## src/rtl/instr_fetch_unit.sv

```systemverilog
// Instruction fetch unit: owns the PC, drives the instruction memory address and presents
// fetched words to decode with stall skid, redirect handling and sticky fetch-error trapping.
module instr_fetch_unit #(
    parameter logic [0:31] RESET_PC   = 32'h0000_0000,
    parameter int unsigned IMEM_BYTES = 2048
) (
    input  logic        clk,
    input  logic        reset,
    output logic [0:31] imem_address,
    input  logic [0:31] imem_instruction,
    input  logic        stall,
    input  logic        redirect_valid,
    input  logic [0:31] redirect_pc,
    output logic        if_valid,
    output logic [0:31] if_instruction,
    output logic [0:31] if_pc,
    output logic [0:31] if_pc_plus4,
    output logic        fetch_error,
    output logic [0:31] fetch_count
);

    localparam logic [0:31] LAST_ADDR = 32'(IMEM_BYTES - 4);

    localparam logic [1:0] ST_BOOT = 2'd0;
    localparam logic [1:0] ST_RUN  = 2'd1;
    localparam logic [1:0] ST_HOLD = 2'd2;
    localparam logic [1:0] ST_ERR  = 2'd3;

    logic [1:0]  state_q, state_d;
    logic [0:31] addr_q, addr_d;
    logic [0:31] pend_pc_q, pend_pc_d;
    logic        pend_valid_q, pend_valid_d;
    logic [0:31] skid_instr_q, skid_instr_d;
    logic [0:31] skid_pc_q, skid_pc_d;
    logic        end_q, end_d;
    logic        error_q, error_d;
    logic [0:31] count_q, count_d;
    logic        advance;
    logic        redirect_ok;

    assign redirect_ok = (redirect_pc[30:31] == 2'b00) && (redirect_pc <= LAST_ADDR);

    always_comb begin
        if_valid       = 1'b0;
        if_pc          = pend_pc_q;
        if_instruction = '0;
        case (state_q)
            ST_RUN:  if_valid = pend_valid_q;
            ST_HOLD: begin
                if_valid = 1'b1;
                if_pc    = skid_pc_q;
            end
            default: ;
        endcase
        if (redirect_valid) begin
            if_valid = 1'b0;
        end
        if (if_valid) begin
            if_instruction = (state_q == ST_HOLD) ? skid_instr_q : imem_instruction;
        end
        if_pc_plus4 = if_pc + 32'd4;
    end

    always_comb begin
        state_d      = state_q;
        addr_d       = addr_q;
        pend_pc_d    = pend_pc_q;
        pend_valid_d = pend_valid_q;
        skid_instr_d = skid_instr_q;
        skid_pc_d    = skid_pc_q;
        end_d        = end_q;
        error_d      = error_q;
        count_d      = (if_valid && !stall) ? count_q + 32'd1 : count_q;
        advance      = 1'b0;

        case (state_q)
            ST_BOOT: advance = 1'b1;
            ST_RUN: begin
                if (!stall || !pend_valid_q) begin
                    advance = 1'b1;
                end else begin
                    skid_instr_d = imem_instruction;
                    skid_pc_d    = pend_pc_q;
                    state_d      = ST_HOLD;
                end
            end
            ST_HOLD: advance = !stall;
            default: ;
        endcase

        if (advance) begin
            if (end_q) begin
                // The last legal word has just been accepted; there is nothing further to fetch.
                state_d      = ST_ERR;
                pend_valid_d = 1'b0;
                end_d        = 1'b0;
                error_d      = 1'b1;
            end else begin
                state_d      = ST_RUN;
                pend_pc_d    = addr_q;
                pend_valid_d = 1'b1;
                if (addr_q >= LAST_ADDR) begin
                    end_d = 1'b1;
                end else begin
                    addr_d = addr_q + 32'd4;
                end
            end
        end

        if (redirect_valid) begin
            state_d      = redirect_ok ? ST_RUN : ST_ERR;
            addr_d       = (redirect_pc > LAST_ADDR) ? LAST_ADDR : redirect_pc;
            pend_valid_d = 1'b0;
            skid_instr_d = '0;
            skid_pc_d    = '0;
            end_d        = 1'b0;
            error_d      = !redirect_ok;
        end
    end

    always_ff @(posedge clk or posedge reset) begin
        if (reset) begin
            state_q      <= ST_BOOT;
            addr_q       <= RESET_PC;
            pend_pc_q    <= '0;
            pend_valid_q <= 1'b0;
            skid_instr_q <= '0;
            skid_pc_q    <= '0;
            end_q        <= 1'b0;
            error_q      <= 1'b0;
            count_q      <= '0;
        end else begin
            state_q      <= state_d;
            addr_q       <= addr_d;
            pend_pc_q    <= pend_pc_d;
            pend_valid_q <= pend_valid_d;
            skid_instr_q <= skid_instr_d;
            skid_pc_q    <= skid_pc_d;
            end_q        <= end_d;
            error_q      <= error_d;
            count_q      <= count_d;
        end
    end

    assign imem_address = addr_q;
    assign fetch_error  = error_q;
    assign fetch_count  = count_q;

endmodule

```

## config.mk

```make
export PLATFORM = ihp-sg13g2
export DESIGN_NAME = instr_fetch_unit
export DESIGN_NICKNAME = d
export VERILOG_FILES = /design/src/rtl/instr_fetch_unit.sv
export SDC_FILE = /design/constraint.sdc
export NUM_CORES = 1
export LEC_CHECK = 0
export ABC_AREA = 1
export BUFFER_PORTS_ARGS = -buffer_cell sg13g2_buf_4
export CORE_ASPECT_RATIO = 2
export CORE_MARGIN = 25
export CORE_UTILIZATION = 58
export DETAILED_ROUTE_END_ITERATION = 8
export PLACE_DENSITY = 0.85
export SLEW_MARGIN = 15
export SYNTH_ARGS = -nofsm -noshare
export SYNTH_HDL_FRONTEND = slang
export SYNTH_SLANG_ARGS = --single-unit
```

## constraint.sdc

```tcl
create_clock -name clk -period 5.6 [get_ports clk]
set_input_delay 0.28 -clock clk [delete_from_list [all_inputs] [get_ports clk]]
set_output_delay 0.28 -clock clk [all_outputs]
set_load 0.01 [all_outputs]
```

==> impl_metrics.tcl <==
set metrics [dict create \
    num_vias 7375 \
    timing.max_cap.violations 0 \
    synth-warning-count 1 \
    relSlewSlack_pct 85.3 \
    grt_max_degree 17 \
    p_sw_mw 0.437 \
    fin_util_pct 79.3 \
    p_leak_nw 499 \
    p_per_area_mw_per_mm2 146 \
    synth.ff_latch_count 165 \
    cts.sinks 165 \
    fin_area_mm2 0.0199 \
    setup_viol_count_final 0 \
    avgSynthCellArea_um2 15.0 \
    hold_path_class "in -> reg" \
    status "complete, but fails checks" \
    metal2Wirelength_mm 17.3 \
    synth_nets 1059 \
    wl_per_cell_um 25.8 \
    max_freq_ghz 0.250 \
    fin_skew_ns 0.00993 \
    p_int_mw 2.48 \
    die_area_mm2 0.0452 \
    failed_checks "fanout limit" \
    cts_root_buffer "buf_8" \
    netSwitchingFraction_pct 15.0 \
    cts_tree "done" \
    grt_pass1_vias 7349 \
    pwr-share-comb_pct 3.2 \
    drive_above_1_share_pct 22.3 \
    tap_cells 0 \
    period_minus_slack_ns 4.00 \
    p_seq_share_pct 54.6 \
    rrSetupSlack_ns 2.48 \
    cts_buffers 49 \
    worstSetupEndpointType "output port" \
    grt_pass1_wl_mm 51.8 \
    drc 0 \
    fin_setup_tns_ns 0 \
    finalNonFillerCells 1308 \
    dpl.cell_count 1254 \
    seq_area_frac_synth_pct 54.3 \
    netlist_area_mm2 0.0149 \
    die_h_um 277 \
    area_growth_pct 33.9 \
    cts_max_level 5 \
    post_cts_resized 0 \
    synthCells 991 \
    crit_path_max_fanout 8 \
    cp.arrival_ns 3.72 \
    initial_core_util_pct 59.2 \
    wl_mm 33.7 \
    grt_util_all_layers_pct 10.1 \
    ir_drop_mv 2.19 \
    gp_congestion 0.599 \
    clock_latency_ns 0.37 \
    path_class "reg -> out" \
    crit_path_start_kind "flip-flop" \
    cts_buffer_depth 3 \
    nFillCells 1012 \
    first_pass_iters 5 \
    viasPerCell 5.64 \
    pwr-share-clk_pct 42.3 \
    final_cell_mix "229 x buf_4, 208 x nand2_1, 166 x inv_1" \
    nNetsFinal 1373 \
    tightest_slew_ns 0.369 \
    final_common_cell "buf_4" \
    placed_cell_area_mm2 0.0184 \
    grt_antenna_before_repair 0 \
    multi_input_area_mm2 0.00552 \
    core_mm2 0.0252 \
    antenna_left 0 \
    drv_fanout 1 \
    synth_cell_types 26 \
    seq_area_mm2 0.00808 \
    rows 59 \
    io_pins 230 \
    die_w_um 163 \
    cts_setup_buffers 0 \
    dp_hpwl_mm 27.0 \
    antennaDiodeCount 0 \
    cts.clk_slew.worst_paths_ns 0.03 \
    drv_slew 0 \
    port_buffers 229 \
    hold_buffers 0 \
    drtIter0Drc 464 \
    routed-wl-metal3_mm 15.4 \
    finalCritPeriodShare_pct 71.3 \
    ys.flop_type "dfrbpq_1" \
    hold_violations 0 \
    rsz0062_at_grt "no" \
    wl_metal4_um 964 \
    required_ns 5.32 \
    grt-ovfl-total 0 \
]
-- critical path: stages (launching register included) --
cell and delay (ns):
dfrbpq_1 0.25, inv_8 0.05, nand2_2 0.05, buf_1 0.17, nand2_2 0.07, nand2_1 0.09
nand2_2 0.10, nor3_2 0.14, nand4_1 0.28, nor3_2 0.22, nand4_1 0.25, nor3_2 0.19
nand4_1 0.34, nor3_2 0.21, nand4_1 0.27, nor3_2 0.14, buf_1 0.20, nand2_2 0.11
xnor2_1 0.10, buf_4 0.11
-- synthesized netlist by cell type, types with 12 or more instances --
library cell,number,area [um^2]
a21o_1,18,229
xor2_1,12,174
o21ai_1,128,1160
xnor2_1,34,494
nor2b_1,21,191
nand4_1,13,142
nor2_1,69,501
nand2_1,208,1510
a21oi_1,50,454
dfrbpq_1,165,8080
inv_1,161,876
nand3_1,15,136
buf_1,43,312
-- power groups by stage --
stage	clock network [mW]	registers [mW]	logic, mW
after floorplan	0	1.62	0.0382
after global placement	0	1.60	0.0902
after detailed placement	0	1.60	0.0919
after CTS	1.24	1.59	0.0930
after global routing	1.29	1.59	0.102
final	1.23	1.59	0.0924
-- metrics by stage --
stage / hold WS (ns) / setup slack (ns) / power, mW
finish: 0.0900 / 1.60 / 2.92
floorplan: 0.268 / 2.31 / 1.65
detailed placement: 0.282 / 2.01 / 1.70
CTS: 0.0723 / 1.60 / 2.92
global placement: 0.273 / 2.14 / 1.69
global route: 0.0656 / 1.18 / 2.98
-- cells by family (layout without fill, tap and decap cells) --
| group | Yosys count | in the layout | share of synthesized area [%] |
|---|---|---|---|
| buffers and inverters | 210 | 527 | 8.66 |
| xor gates and xnor gates | 46 | 46 | 4.48 |
| DFF | 165 | 165 | 54.3 |
| AOI/OAI and AO/OA | 202 | 202 | 12.8 |
| and+or+nand+nor | 368 | 368 | 19.8 |
-- metal layers --
layer | track usage (%) | vias to the layer above | share of wire, %
Metal1 | - | 3887 | -
Metal2 | 25.8 | 3331 | 51
Metal3 | 15.7 | 157 | 46
Metal4 | 0 | 0 | 2.9
Metal5 | 0 | - | 0
-- registers in the layout, summed over array words and instances (netlist names) --
name and count:
state_q 2, pend_valid_q 1, pend_pc_q 32, fetch_count 32
skid_pc_q 32, skid_instr_q 32, end_q 1, fetch_error 1
imem_address 32
-- worst paths after layout --
| kind | start | to | cells after the start |
|---|---|---|---|
| setup / recovery | state_q[0] | if_pc_plus4[3] | 19 |
| hold / removal | imem_instruction[4] | skid_instr_q[4] | 3 |
| setup reg to reg | state_q[1] | fetch_count[0] | 19 |
| hold reg to reg | pend_pc_q[3] | pend_pc_q[3] | 2 |
| max in group asynchronous | reset | skid_pc_q[2] | 6 |
| min in group asynchronous | reset | imem_address[15] | 2 |
-- layout make-up --
cell class | instances | share of cell area, %
Sequential cell | 165 | 40.5
Multi-Input combinational cell | 616 | 27.7
Timing Repair Buffer | 310 | 19.6
Clock buffer | 49 | 7.54
Inverter | 163 | 4.52
Clock inverter | 5 | 0.136
Power figures use the tool's default switching activity.
